## src/rtl/ahb3lite_gpio.sv

```systemverilog
// AHB3-Lite GPIO slave: 8 LED outputs (DATA_OUT with SET/CLR aliases) and 8 synchronized button inputs.
// Define GPIO_DEBOUNCE_EN to add a prescaled 3-sample debouncer in front of DATA_IN.
module ahb3lite_gpio #(
    parameter int g_haddr_width     = 32,
    parameter int g_hdata_width     = 32,
    parameter int g_debounce_cycles = 10000
) (
    input  logic                     hclk_i,
    input  logic                     hreset_n_i,
    input  logic                     hsel_i,
    input  logic [g_haddr_width-1:0] haddr_i,
    input  logic [1:0]               htrans_i,
    input  logic                     hwrite_i,
    input  logic [2:0]               hsize_i,
    input  logic [2:0]               hburst_i,
    input  logic [3:0]               hprot_i,
    input  logic                     hmastlock_i,
    input  logic [g_hdata_width-1:0] hwdata_i,
    input  logic                     hready_i,
    output logic [g_hdata_width-1:0] hrdata_o,
    output logic                     hreadyout_o,
    output logic                     hresp_o,
    input  logic [7:0]               gpio_i,
    output logic [7:0]               gpio_o
);

    typedef enum logic [1:0] {
        ST_IDLE,
        ST_ERR1,
        ST_ERR2
    } state_t;

    localparam logic [1:0] REG_DATA_OUT = 2'd0;
    localparam logic [1:0] REG_DATA_IN  = 2'd1;
    localparam logic [1:0] REG_SET      = 2'd2;
    localparam logic [1:0] REG_CLR      = 2'd3;

    state_t      state_reg;
    logic        dp_valid_reg;
    logic        dp_write_reg;
    logic [1:0]  dp_addr_reg;
    logic [7:0]  data_out_reg;
    logic [7:0]  sync1_reg;
    logic [7:0]  sync2_reg;
    logic [7:0]  data_in;
    logic        addr_phase;
    logic        unmapped;
    logic        unused_inputs;

    assign addr_phase = hsel_i & hready_i & htrans_i[1];
    assign unmapped   = |haddr_i[g_haddr_width-1:4];
    assign gpio_o     = data_out_reg;

    assign unused_inputs = ^{hsize_i, hburst_i, hprot_i, hmastlock_i,
                             haddr_i[1:0], hwdata_i[g_hdata_width-1:8]};

    // Response FSM and data-phase bookkeeping; an unmapped transfer never reaches the register file.
    always_ff @(posedge hclk_i or negedge hreset_n_i) begin
        if (!hreset_n_i) begin
            state_reg    <= ST_IDLE;
            hreadyout_o  <= 1'b1;
            hresp_o      <= 1'b0;
            dp_valid_reg <= 1'b0;
            dp_write_reg <= 1'b0;
            dp_addr_reg  <= 2'd0;
            data_out_reg <= 8'h00;
        end else begin
            if (dp_valid_reg && dp_write_reg) begin
                case (dp_addr_reg)
                    REG_DATA_OUT: data_out_reg <= hwdata_i[7:0];
                    REG_SET:      data_out_reg <= data_out_reg | hwdata_i[7:0];
                    REG_CLR:      data_out_reg <= data_out_reg & ~hwdata_i[7:0];
                    default:      ;
                endcase
            end

            dp_valid_reg <= 1'b0;
            case (state_reg)
                ST_ERR1: begin
                    state_reg   <= ST_ERR2;
                    hreadyout_o <= 1'b1;
                    hresp_o     <= 1'b1;
                end
                default: begin
                    if (addr_phase && unmapped) begin
                        state_reg   <= ST_ERR1;
                        hreadyout_o <= 1'b0;
                        hresp_o     <= 1'b1;
                    end else begin
                        state_reg   <= ST_IDLE;
                        hreadyout_o <= 1'b1;
                        hresp_o     <= 1'b0;
                        if (addr_phase) begin
                            dp_valid_reg <= 1'b1;
                            dp_write_reg <= hwrite_i;
                            dp_addr_reg  <= haddr_i[3:2];
                        end
                    end
                end
            endcase
        end
    end

    always_ff @(posedge hclk_i or negedge hreset_n_i) begin
        if (!hreset_n_i) begin
            sync1_reg <= 8'h00;
            sync2_reg <= 8'h00;
        end else begin
            sync1_reg <= gpio_i;
            sync2_reg <= sync1_reg;
        end
    end

`ifdef GPIO_DEBOUNCE_EN
    localparam int CNT_W = (g_debounce_cycles > 2) ? $clog2(g_debounce_cycles) : 1;

    logic [CNT_W-1:0] prescale_reg;
    logic             tick;

    assign tick = (prescale_reg == CNT_W'(g_debounce_cycles - 1));

    always_ff @(posedge hclk_i or negedge hreset_n_i) begin
        if (!hreset_n_i) begin
            prescale_reg <= '0;
        end else if (tick) begin
            prescale_reg <= '0;
        end else begin
            prescale_reg <= prescale_reg + 1'b1;
        end
    end

    // Each bit keeps its two previous tick samples; three equal samples commit the new level.
    genvar gi;
    generate
        for (gi = 0; gi < 8; gi++) begin : g_debounce
            logic [1:0] hist_reg;
            logic       bit_reg;

            always_ff @(posedge hclk_i or negedge hreset_n_i) begin
                if (!hreset_n_i) begin
                    hist_reg <= 2'b00;
                    bit_reg  <= 1'b0;
                end else if (tick) begin
                    hist_reg <= {hist_reg[0], sync2_reg[gi]};
                    if ({hist_reg, sync2_reg[gi]} == 3'b111) begin
                        bit_reg <= 1'b1;
                    end else if ({hist_reg, sync2_reg[gi]} == 3'b000) begin
                        bit_reg <= 1'b0;
                    end
                end
            end

            assign data_in[gi] = bit_reg;
        end
    endgenerate
`else
    assign data_in = sync2_reg;
`endif

    always_comb begin
        hrdata_o = '0;
        if (dp_valid_reg && !dp_write_reg) begin
            case (dp_addr_reg)
                REG_DATA_OUT: hrdata_o[7:0] = data_out_reg;
                REG_DATA_IN:  hrdata_o[7:0] = data_in;
                default:      ;
            endcase
        end
    end

endmodule

```

## config.mk

```make
export PLATFORM = ihp-sg13g2
export DESIGN_NAME = ahb3lite_gpio
export DESIGN_NICKNAME = d
export VERILOG_FILES = /design/src/rtl/ahb3lite_gpio.sv
export SDC_FILE = /design/constraint.sdc
export NUM_CORES = 1
export LEC_CHECK = 0
export ABC_AREA = 1
export BUFFER_PORTS_ARGS = -buffer_cell sg13g2_buf_4
export CORE_ASPECT_RATIO = 0.7
export CORE_MARGIN = 25
export CORE_UTILIZATION = 40
export DETAILED_ROUTE_END_ITERATION = 12
export PLACE_DENSITY_LB_ADDON = 0.25
export REMOVE_ABC_BUFFERS = 1
export SLEW_MARGIN = 15
export SYNTH_ARGS = -nofsm -noshare
export SYNTH_HDL_FRONTEND = slang
export SYNTH_SLANG_ARGS = --single-unit
```

## constraint.sdc

```tcl
create_clock -name hclk_i -period 2 [get_ports hclk_i]
set_input_delay 0.1 -clock hclk_i [delete_from_list [all_inputs] [get_ports hclk_i]]
set_output_delay 0.1 -clock hclk_i [all_outputs]
set_load 0.02 [all_outputs]
```

* Word-level counts from Yosys, hierarchy flattened
Index checks and enable logic that the tools add are counted.
** Storage, ports and cells
- Register bits after elaboration :: 32
- Input bits :: 90
- Output and inout port bits :: 42
- Word-level logic and storage cells :: 41
** Cells by class
- Bitwise gates (word level) :: 7
- Reductions and logical operators :: 9
- Equality and inequality tests :: 4
- Mux-type cells :: 12
** Operators with widths (number)
- 28-bit OR reduction :: 1
- 8-bit one-hot mux with 3 select lines :: 1
- 8-bit one-hot mux with 2 select lines :: 1
- 8-bit AND :: 1
- 1-bit two-way mux :: 8
- 8-bit two-way mux :: 1
- 8-bit NOT :: 1
- 8-bit bitwise OR :: 1
- 2-bit by 1-bit == test with 1-bit output (second input constant) :: 2
- 2-bit == test (second input constant) :: 2
- 1-bit logical AND :: 3
- 3-bit AND reduction :: 1
- 3-bit nonzero test :: 1
- 1-bit AND :: 2
- 2-bit logical NOT :: 1
- 2-bit two-way mux :: 1
- 1-bit NOT :: 2
- 2-bit AND reduction :: 1
- 1-bit logical NOT :: 1

* Depth between registers and ports, before layout
Gate-level depths: netlist (run 1).
- Depth after elaboration :: 5
- Mapped depth :: 8
- Depth with buffers taken out :: 8

* Least setup slack after synthesis (run 1)
OpenSTA, ideal clock, no wires.
- Path type :: reg2reg
- Start point :: register dp_addr_reg[0]
- End point :: register data_out_reg[0], in the netlist gpio_o[0]
- Required time :: 1872 ps
- Period minus slack after synthesis :: 853 ps
- Path slack :: 1147 ps
- Cell stages (with the launch flop) :: 7
- Data arrival time :: 725 ps
- Path buffers :: 1
- Path through :: dfrbpq_1 > nor2b_2 > nand3b_1 > buf_4 > a21oi_2 > nand2_1 > o21ai_1
** On the way
- Longest elaborated chain between the ends :: 3
** RTL lines
- from (decl) :: RTL line 41 : logic [1:0] dp_addr_reg;
- from (signal assigned) :: RTL line 96 : dp_addr_reg <= haddr_i[3:2];
- 2-bit == test / 2-bit logical NOT (equally long branches) :: RTL line 69 : case (dp_addr_reg)
- 3-bit nonzero test (no line)
- 2-bit AND reduction (no line)
- to (signal assigned) :: RTL line 70 : REG_DATA_OUT: data_out_reg <= hwdata_i[7:0];
- to (signal assigned) :: RTL line 71 : REG_SET: data_out_reg <= data_out_reg | hwdata_i[7:0];
- to (signal assigned) :: RTL line 72 : REG_CLR: data_out_reg <= data_out_reg & ~hwdata_i[7:0];
- to (decl) :: RTL line 42 : logic [7:0] data_out_reg;
Parallel ways exist; a longest one is shown, timed or not.
A chain may end at the register's enable or synchronous reset.

* Worst setup path after layout (run 1)
- Start point :: register dp_addr_reg[1]
- End point :: output hrdata_o[3]
** On the way
- Longest elaborated chain between the ends :: 3
** RTL lines
- 2-bit by 1-bit == test with 1-bit output / 2-bit logical NOT (equally long branches) :: RTL line 163 : case (dp_addr_reg)
- 8-bit one-hot mux with 2 select lines * :: RTL line 163
- 8-bit two-way mux * :: RTL line 162 : if (dp_valid_reg && !dp_write_reg) begin
- to (decl) :: RTL line 20 : output logic [g_hdata_width-1:0] hrdata_o,
Every way passes the cells marked *; elsewhere a longest branch is shown, timed or not.

==> results of run 1 <==
## Yosys cell counts
| cell | count | share of area |
|---|---|---|
| a21oi_1 | 8 | 0.027 |
| a21oi_2 | 1 | 0.0055 |
| a22oi_1 | 8 | 0.033 |
| and2_1 | 1 | 0.0034 |
| and3_1 | 1 | 0.0048 |
| buf_1 | 25 | 0.069 |
| buf_4 | 1 | 0.0055 |
| dfrbpq_1 | 32 | 0.59 |
| inv_1 | 20 | 0.041 |
| nand2_1 | 21 | 0.058 |
| nand2_2 | 2 | 0.0082 |
| nand2b_1 | 1 | 0.0034 |
| nand3_1 | 1 | 0.0034 |
| nand3b_1 | 1 | 0.0048 |
| nand4_1 | 3 | 0.012 |
| nor2_1 | 21 | 0.058 |
| nor2_2 | 8 | 0.033 |
| nor2b_2 | 1 | 0.0048 |
| o21ai_1 | 9 | 0.031 |
| tielo | 1 | 0.0027 |
## routing by layer
layer   global-route usage  vias to the layer above
Metal1                   -                      685
Metal2              0.1417                      494
Metal3             0.07276                       13
Metal4                   0                        0
Metal5                   0                        -
## placed cells by master (no fill, tap or decap)
cell,n
o21ai_1,9
and2_1,1
nand2_2,2
nor2b_2,1
dfrbpq_1,32
tielo,24
buf_4,78
a22oi_1,8
a21oi_1,8
nor2_2,8
dlygate4sd3_1,8
and3_1,1
nand3b_1,1
nand2b_1,1
inv_1,20
nand2_1,21
nand4_1,3
buf_1,7
nor2_1,21
nand3_1,1
a21oi_2,1
## timing repair
action,in CTS,in global routing
setup buffers,0,0
hold endpoints to repair,8,0
gates resized for setup,0,0
hold buffers,8,0
endpoints found under the setup margin,0,0
## worst max-delay path, delay by kind of cell (launching register included)
| family | cells | cell delay [ns] |
|---|---|---|
| AO/OA/AOI/OAI | 1 | 0.14 |
| buffers and inverters | 1 | 0.13 |
| flip-flops | 1 | 0.23 |
| AND/OR/NAND/NOR | 2 | 0.36 |
## logic make-up (layout without fill, tap and decap cells)
| logic type | Yosys count | after routing | synth area share |
|---|---|---|---|
| buffers and inverters | 46 | 113 | 0.1152 |
| other | 1 | 24 | 0.002742 |
| AOI/OAI and AO/OA | 26 | 26 | 0.09654 |
| and+or+nand+nor | 61 | 61 | 0.1933 |
| DFF | 32 | 32 | 0.5923 |
## metrics by stage
stage	worst slack, ns	total power, mW	cells
after floorplan	0.9405	0.9120	163
after global placement	1.082	0.9802	239
after detailed placement	1.063	0.9818	239
after CTS	0.8389	1.290	256
after global routing	0.7322	1.329	256
final	0.8395	1.285	256
## power breakdown
part           internal [mW]  switching [mW]  total, mW
clock                  0.164           0.135      0.299
combinational         0.0622          0.0477      0.110
sequential             0.874         0.00259      0.876
total                   1.10           0.185       1.29
## layout make-up
cell class / instances / share of cell area
sequential: 32 / 0.3987
timing repair buffer: 84 / 0.3009
multi-input combinational: 87 / 0.1952
tie: 24 / 0.04430
clock buffer: 9 / 0.03323
inverter: 20 / 0.02769
## worst max path at each step
| stage | slack [ns] | startpoint | to |
|---|---|---|---|
| final | 0.84 | dp_addr_reg[1] | hrdata_o[3] |
| after global routing | 0.73 | dp_addr_reg[1] | hrdata_o[4] |
| after CTS | 0.84 | dp_addr_reg[1] | hrdata_o[3] |
| after detailed placement | 1.06 | haddr_i[18] | dp_write_reg |
| after global placement | 1.08 | dp_addr_reg[0] | gpio_o[1] |
| after floorplan | 0.94 | dp_addr_reg[1] | gpio_o[0] |
==> summary.txt, run 1 <==
STA
  – Fin crit share: 0.5803
  – Worst slew pin tran: 0.2943 ns
  – Fin crit period: between 1 and 1.5 ns
  – Max-slew violations: 0
  – Layout Skew: roughly 0.0055 ns
  – Number of max-fanout violations in the final report: 0
  – Hold Violations, Final: 0
  – Max Freq: roughly 860 MHz
  – TNS Setup: 0 ns
  – Hold WS: 0.05293 ns
  – Final setup vio count: 0
  – RSZ-0062 raised after global routing: no
  – Worst slew margin: 0.8826

Final layout
  – Fin nets: 348
  – Final Cell Area: slightly below 0.004 sq mm
  – Reg area: 0.001568 sq mm
  – Proportion of layout cells with a drive suffix above 1: 0.3516
  – N_diodes: 0
  – Util after Layout: 0.6342
  – Synth-to-layout area growth: 48.53%
  – Fillers: approximately 340
  – Multi-input logic area: 767.5 sq um

Route
  – Drt via density: between 4 and 5
  – Post-DRT Antenna Nets: 0
  – Initial DRC Count: 63
  – Wire length on Metal4: around 80 microns
  – DRC: 0
  – Metal2 WL: 4.028 mm
  – Routed wire per std cell: 25.66 microns
  – Final WL: 6.569 mm
  – Pre-antenna DRT Iters: 4
  – DR vias: 1,192
  – Top Layer Used: Metal4
  – Routed wl Metal3: about 2.5 mm

Worst setup path
  – CP endpoint kind: output pin
  – WP data required: 1.90 ns
  – FF-to-FF setup slack: approximately 1.1 ns
  – R2R depth: 5
  – Reg2Reg Capture Point: gpio_o[1]
  – Slowest stage delay, CP: about 0.27 ns
  – Startpoint Class: flop
  – CP max stage cell: nor2_1
  – FF-to-FF Start: dp_addr_reg[0]
  – WP data arrival: between 1 and 1.5 ns
  – Crit-path max FO: 8
  – Crit-path cells: nor2_1 -> a22oi_1 -> nor2_1 -> buf_4
  – Critical path type: reg -> out
  – Cell mode on critical path: nor2_1

Clock network
  – Clock-pin slew on the worst setup and hold paths: about 0.04 ns
  – CTS tree: done
  – H-tree depth: 3
  – CTS max path bufs: 2
  – Skew-Pair Late Insertion Delay: roughly 0.22 ns
  – CTS Root Cell: buf_4
  – Clock Sinks: 32
  – CTS buffer count: 9

Placement
  – Final HPWL DP: around 5.7 mm
  – Area after DPL: 0.003671 sq mm
  – Port bufs: around 70
  – Placer congestion estimate: between 0.5 and 0.6

Flow run
  – MaxCap Viol Count: 0

Floorplan
  – Initial Util: 0.4270
  – Die ar.: around 0.017 sq mm
  – Die W: around 150 microns
  – Placement Rows: 17
  – # IOs: around 130
  – Core area: 0.006200 sq mm
  – Die height: between 100 and 150 microns
  – N_taps: 0

Synth
  – Seq/Total Area, Yosys: 0.5923
  – Post-synthesis cell count: between 150 and 200
  – Mapped Area: ~0.0026 sq mm
  – Ys Warns: 1
  – Yosys cell types: 20
  – Synthesized flop and latch total: 32
  – Avg Cell Area, Syn: 15.95 sq um

Global route
  – Largest net degree at the start of global routing: 9
  – First-pass GRT wire length: roughly 9.5 mm
  – Number of global-route vias before repair: about 1.3k
  – Initial antenna violation count: 0
  – Total GRT Usage: 0.05156
  – Grt ovf: 0

Min path
  – Worst min-delay path class: in -> reg
  – HP Start: hwdata_i[7]
  – Worst hold path depth: 3
  – Hold Path End: gpio_o[7]

Power and ir drop
  – PwrDens: 326.9 mW/mm^2
  – Maximum vdd drop: around 3.5 mV
  – Leakage: 166.8 nW

Status
  – Outcome: complete, no violations
(Power assumes the default switching activity.)
==> inputs of run 2 (changes only) <==
==> constraint.sdc (replaced) <==
create_clock -name hclk_i -period 1.2 [get_ports hclk_i]
set_input_delay 0.06 -clock hclk_i [delete_from_list [all_inputs] [get_ports hclk_i]]
set_output_delay 0.06 -clock hclk_i [all_outputs]
set_load 0.02 [all_outputs]
==> run 2 against run 1 <==
Setup slack worse by 0.67 ns; clock-buffer cell count unchanged; routed wire length decreased by 3.7%; largest power group unchanged; core utilization increased by 1.3 points; non-clock buffer count rose by 5; cell area up 2.0%; cell count is 2.0% higher; clock power up 65%.
==> summary.txt, run 2 (synthesis gave the netlist of run 1 again) <==
Power and ir drop
  – Switching power: 303.6 uW
  – Leakage: between 150 and 200 nW
  – Combinational share of power: 0.089
  – Clock Power Share: 0.230
  – Power share of the sequential group: 0.681
  – PwrDens: approximately 530 mW/mm^2
  – Maximum vdd drop: between 8 and 9 mV
  – Internal power: 1.840 mW
  – Sw Share: 0.1416

Floorplan
  – # IOs: approximately 130
  – Die ar.: 0.01738 sq mm
  – N_taps: 0
  – Die height: between 100 and 150 microns
  – Die W: approximately 150 microns
  – Core area: slightly above 0.006 sq mm
  – Placement Rows: 17
  – Initial Util: 0.4270

Final layout
  – Fin nets: roughly 350
  – Final standard cell count with taps included and fillers excluded: about 260
  – Most common cell after layout, fill and taps aside: buf_4
  – Proportion of layout cells with a drive suffix above 1: 0.3525
  – N_diodes: 0
  – Synth-to-layout area growth: 51.47%
  – Commonest cells after routing, fill and taps aside: buf_4, dfrbpq_1, tielo
  – Final Cell Area: 0.004010 sq mm

Placement
  – Cells after DPL: 240
  – Final HPWL DP: 5.434 mm
  – Placer congestion estimate: between 0.5 and 0.6
  – Port bufs: between 60 and 70
  – Area after DPL: around 0.0037 sq mm

Clock network
  – Clock-pin slew on the worst setup and hold paths: 0.04 ns
  – Post-CTS setup buffer count: 0
  – CTS max path bufs: 2
  – CTS Root Cell: buf_4
  – Skew-Pair Late Insertion Delay: roughly 0.21 ns
  – CTS buffer count: 9
  – Clock Sinks: 32
  – CTS tree: done
  – H-tree depth: 3

Global route
  – Total GRT Usage: 0.05064
  – Number of global-route vias before repair: between 1k and 1.5k
  – Grt ovf: 0
  – First-pass GRT wire length: about 9 mm
  – Initial antenna violation count: 0
  – Largest net degree at the start of global routing: 9

Worst setup path
  – Crit-path max FO: 8
  – CP endpoint kind: output pin
  – WP data required: around 1.1 ns
  – Startpoint Class: flop
  – Critical path type: reg -> out
  – WP data arrival: 0.97 ns
  – CP max stage cell: dfrbpq_1
  – Crit-path cells: nor2b_2 -> buf_2 -> a22oi_1 -> nor2_1 -> buf_4
  – Slowest stage delay, CP: around 0.23 ns

Route
  – Routed wl Metal3: 2.403 mm
  – Final WL: between 6 and 7 mm
  – DRC: 0
  – Routed wire per std cell: roughly 24 microns
  – DR vias: 1,203
  – Pre-antenna DRT Iters: 4
  – Initial DRC Count: 34
  – Metal2 WL: between 3 and 4 mm
  – Wire length on Metal4: slightly below 50 microns
  – Drt via density: 4.609
  – Post-DRT Antenna Nets: 0
  – Top Layer Used: Metal4

STA
  – Max Freq: between 900 and 1000 MHz
  – Hold Violations, Final: 0
  – RSZ-0062 raised after global routing: no
  – Number of max-fanout violations in the final report: 0
  – Worst slew pin tran: 0.2075 ns
  – Max-slew violations: 0
  – Final setup vio count: 0
  – TNS Setup: 0 ns
  – Fin crit share: 0.8590
  – Fin crit period: 1.031 ns
  – Layout Skew: about 0.0014 ns
  – Worst slew margin: 0.9172

Status
  – Outcome: complete, no violations

Min path
  – Worst min-delay path class: in -> reg

Flow run
  – MaxCap Viol Count: 0
## run 2: cell count changes in the layout (fill, tap and decap cells not counted), sizes merged
| cell | change |
|---|---|
| buf | +1 |
| dlygate4sd3 | +4 |
## run 2: path summary, 6_finish.rpt
kind                                start           end  slack, ns  cells past startpoint
max                        dp_addr_reg[0]   hrdata_o[7]       0.17                      5
min in group asynchronous      hreset_n_i  dp_valid_reg       0.04                      1
max in group asynchronous      hreset_n_i  sync1_reg[4]       0.89                      2
min                           hwdata_i[1]     gpio_o[1]       0.01                      3
min reg2reg                  sync1_reg[3]    data_in[3]       0.19                      0
max reg2reg                dp_addr_reg[0]     gpio_o[4]       0.29                      5
## run 2: power groups by stage
| stage | sequential, mW | combinational [mW] | clock [mW] |
|---|---|---|---|
| global placement | 1.47 | 0.160 | 0 |
| CTS | 1.46 | 0.184 | 0.515 |
| floorplan | 1.48 | 0.0449 | 0 |
| finish | 1.46 | 0.190 | 0.493 |
| detailed placement | 1.47 | 0.161 | 0 |
| global route | 1.46 | 0.205 | 0.556 |
## run 2: repair_timing
action / 4_1_cts / 5_1_grt
resized for setup: 0 / 2
hold endpoints to repair: 11 / 1
hold buffers: 11 / 1
setup endpoints to repair: 0 / 8
## run 2: layout make-up
cell class                 count  area [sq um]
fill                         314          2190
tie                           24         174.2
sequential                    32          1568
inverter                      20         108.9
clock buffer                   9         130.6
multi-input combinational     87         771.1
timing repair buffer          89          1257
## run 2: metrics by stage
step / hold slack, ns / setup WS, ns / util / total power, mW
2_1_floorplan: 0.09223 / 0.1405 / - / 1.520
3_3_place_gp: 0.1520 / 0.3115 / 0.5932 / 1.634
3_5_place_dp: 0.1520 / 0.3253 / 0.5932 / 1.635
4_1_cts: 0.00007570 / 0.08916 / 0.6433 / 2.159
5_1_grt: 0.003094 / 0.05244 / 0.6468 / 2.223
6_report: 0.01403 / 0.1692 / 0.6468 / 2.144
## run 2: critical path: cells and delay by family (launching register included)
kind | cells | cell delay (ns)
and+or+nand+nor | 2 | 0.21
DFF | 1 | 0.23
buffers and inverters | 2 | 0.25
AOI/OAI and AO/OA | 1 | 0.07
## run 2: per-layer routing
metal	up-vias	GRT usage
Metal1	695	-
Metal2	500	0.1341
Metal3	8	0.07540
Metal4	0	0
Metal5	-	0
==> inputs of run 3 (changes only) <==
--- a/config.mk
+++ b/config.mk
@@ -6,7 +6,7 @@
 export NUM_CORES = 1
 export LEC_CHECK = 0
 export ABC_AREA = 1
-export BUFFER_PORTS_ARGS = -buffer_cell sg13g2_buf_4
+export BUFFER_PORTS_ARGS = -buffer_cell sg13g2_buf_2
 export CORE_ASPECT_RATIO = 0.7
 export CORE_MARGIN = 25
 export CORE_UTILIZATION = 40
==> run 3 against run 2 <==
Cell area shrank 11%; core utilization shrank 7.0 points; fmax shrank 0.21%; global-route usage shrank 0.12 points; sequential power is essentially flat; flip-flop and latch count is the same; cell count shrank 1.5%; setup slack lost 0.0022 ns; critical endpoint is now hrdata_o[1]; highest routed layer unchanged.
==> summary.txt, run 3 (synthesis gave the netlist of run 1 again) <==
Floorplan
  – Initial Util: 0.4270
  – N_taps: 0
  – Placement Rows: 17
  – Die height: 118.1 microns
  – Core area: about 0.0062 sq mm
  – Die ar.: between 0.015 and 0.02 sq mm
  – # IOs: roughly 130
  – Die W: about 150 microns

STA
  – Max Freq: approximately 970 MHz
  – Worst slew margin: 0.9149
  – Max-slew violations: 0
  – Layout Skew: ~0.0027 ns
  – Worst slew pin tran: ~0.21 ns
  – TNS Setup: 0 ns
  – Number of max-fanout violations in the final report: 0
  – RSZ-0062 raised after global routing: no
  – Final setup vio count: 0
  – Fin crit period: 1.033 ns
  – Hold Violations, Final: 0
  – Fin crit share: 0.8608

Final layout
  – Final Cell Area: ~0.0036 sq mm
  – Util after Layout: 0.5771
  – Synth-to-layout area growth: 35.16%
  – Commonest cells after routing, fill and taps aside: buf_2, dfrbpq_1, tielo
  – Most common cell after layout, fill and taps aside: buf_2
  – Proportion of layout cells with a drive suffix above 1: 0.3580
  – Reg area: 0.001568 sq mm
  – N_diodes: 0
  – Fin nets: about 350
  – Fillers: about 350
  – Multi-input logic area: 771.1 sq um

Clock network
  – CTS tree: done
  – CTS Root Cell: buf_4
  – Skew-Pair Late Insertion Delay: ~0.22 ns
  – CTS max path bufs: 2
  – CTS buffer count: 9
  – Clock-pin slew on the worst setup and hold paths: 0.03 ns
  – H-tree depth: 3
  – Post-CTS setup buffer count: 0
  – Clock Sinks: 32

Status
  – Outcome: complete, no violations

Placement
  – Placer congestion estimate: around 0.54
  – Port bufs: 69
  – Final HPWL DP: between 5 and 6 mm
  – Area after DPL: between 0.003 and 0.004 sq mm

Power and ir drop
  – Power share of the sequential group: 0.694
  – Internal power: ~1.8 mW
  – Switching power: between 300 and 400 uW
  – Maximum vdd drop: approximately 10 mV
  – Combinational share of power: 0.070
  – Clock Power Share: 0.236
  – Sw Share: 0.1462
  – Leakage: 182.4 nW
  – PwrDens: slightly below 600 mW/mm^2

Route
  – Post-DRT Antenna Nets: 0
  – Routed wire per std cell: approximately 25 microns
  – DRC: 0
  – Initial DRC Count: 36
  – Final WL: approximately 6.4 mm
  – Drt via density: 4.794
  – Pre-antenna DRT Iters: 4
  – DR vias: 1,232

Worst setup path
  – Startpoint Class: flop
  – WP data required: ~1.1 ns
  – CP endpoint kind: output pin
  – Crit-path max FO: 8
  – WP data arrival: 0.97 ns
  – Critical path type: reg -> out

Global route
  – Initial antenna violation count: 0
  – Metal4 Use GR: 0
  – GR Metal3 Demand/Resource: 0.07256
  – Gr busiest metal: Metal2
  – Grt ovf: 0
  – Total GRT Usage: 0.04949
  – Largest net degree at the start of global routing: 9
  – Metal2 GRT Util: 0.1325
  – First-pass GRT wire length: 9.172 mm
  – Number of global-route vias before repair: about 1.3k

Min path
  – Worst min-delay path class: in -> reg

Flow run
  – MaxCap Viol Count: 0
-- run 3: final timing paths --
check / startpoint / end / slack (ns) / cells after the start
max: dp_addr_reg[0] / hrdata_o[1] / 0.17 / 5
min: hwdata_i[4] / gpio_o[4] / 0.01 / 3
max reg2reg: dp_addr_reg[0] / gpio_o[5] / 0.26 / 5
min reg2reg: sync1_reg[7] / data_in[7] / 0.19 / 0
max in group asynchronous: hreset_n_i / sync1_reg[4] / 0.85 / 2
min in group asynchronous: hreset_n_i / gpio_o[7] / 0.06 / 1
-- run 3: through the flow --
stage / hold WS (ns) / setup WS (ns) / total power [mW] / std cells
floorplan: 0.09223 / 0.1405 / 1.520 / 163
global placement: 0.1508 / 0.3242 / 1.596 / 239
detailed placement: 0.1513 / 0.2859 / 1.598 / 239
CTS: 0.004364 / 0.1047 / 2.113 / 256
global route: 0.004201 / 0.05517 / 2.179 / 257
finish: 0.01418 / 0.1670 / 2.105 / 257
-- run 3: cell type report --
| type | count | area share |
|---|---|---|
| sequential | 32 | 0.4381 |
| timing repair buffer | 85 | 0.2307 |
| multi-input combinational | 87 | 0.2155 |
| tie | 24 | 0.04868 |
| clock buffer | 9 | 0.03651 |
| inverter | 20 | 0.03043 |
-- run 3: layer usage --
| metal | wire (microns) | part of all wire |
|---|---|---|
| Metal3 | 2483 | 0.39 |
| Metal2 | 3785 | 0.60 |
| Metal5 | 0 | 0 |
| Metal4 | 90 | 0.014 |
-- run 3: power groups by stage --
stage                     Combinational (mW)  Clock (mW)  Sequential, mW
after detailed placement               0.123           0            1.47
after global placement                 0.122           0            1.47
after floorplan                       0.0449           0            1.48
final                                  0.147       0.497            1.46
after global routing                   0.161       0.558            1.46
after CTS                              0.140       0.512            1.46
-- run 3: repair_timing --
action,in CTS,in global routing
hold buffers,8,1
setup endpoints to repair,0,1
resized for setup,0,2
endpoints found under the hold margin,8,1
-- run 3: critical path: stages (launching register included) --
cell,delay (ns)
dfrbpq_1,0.23
nor2b_2,0.14
buf_2,0.12
a22oi_1,0.07
nor2_1,0.08
buf_2,0.12
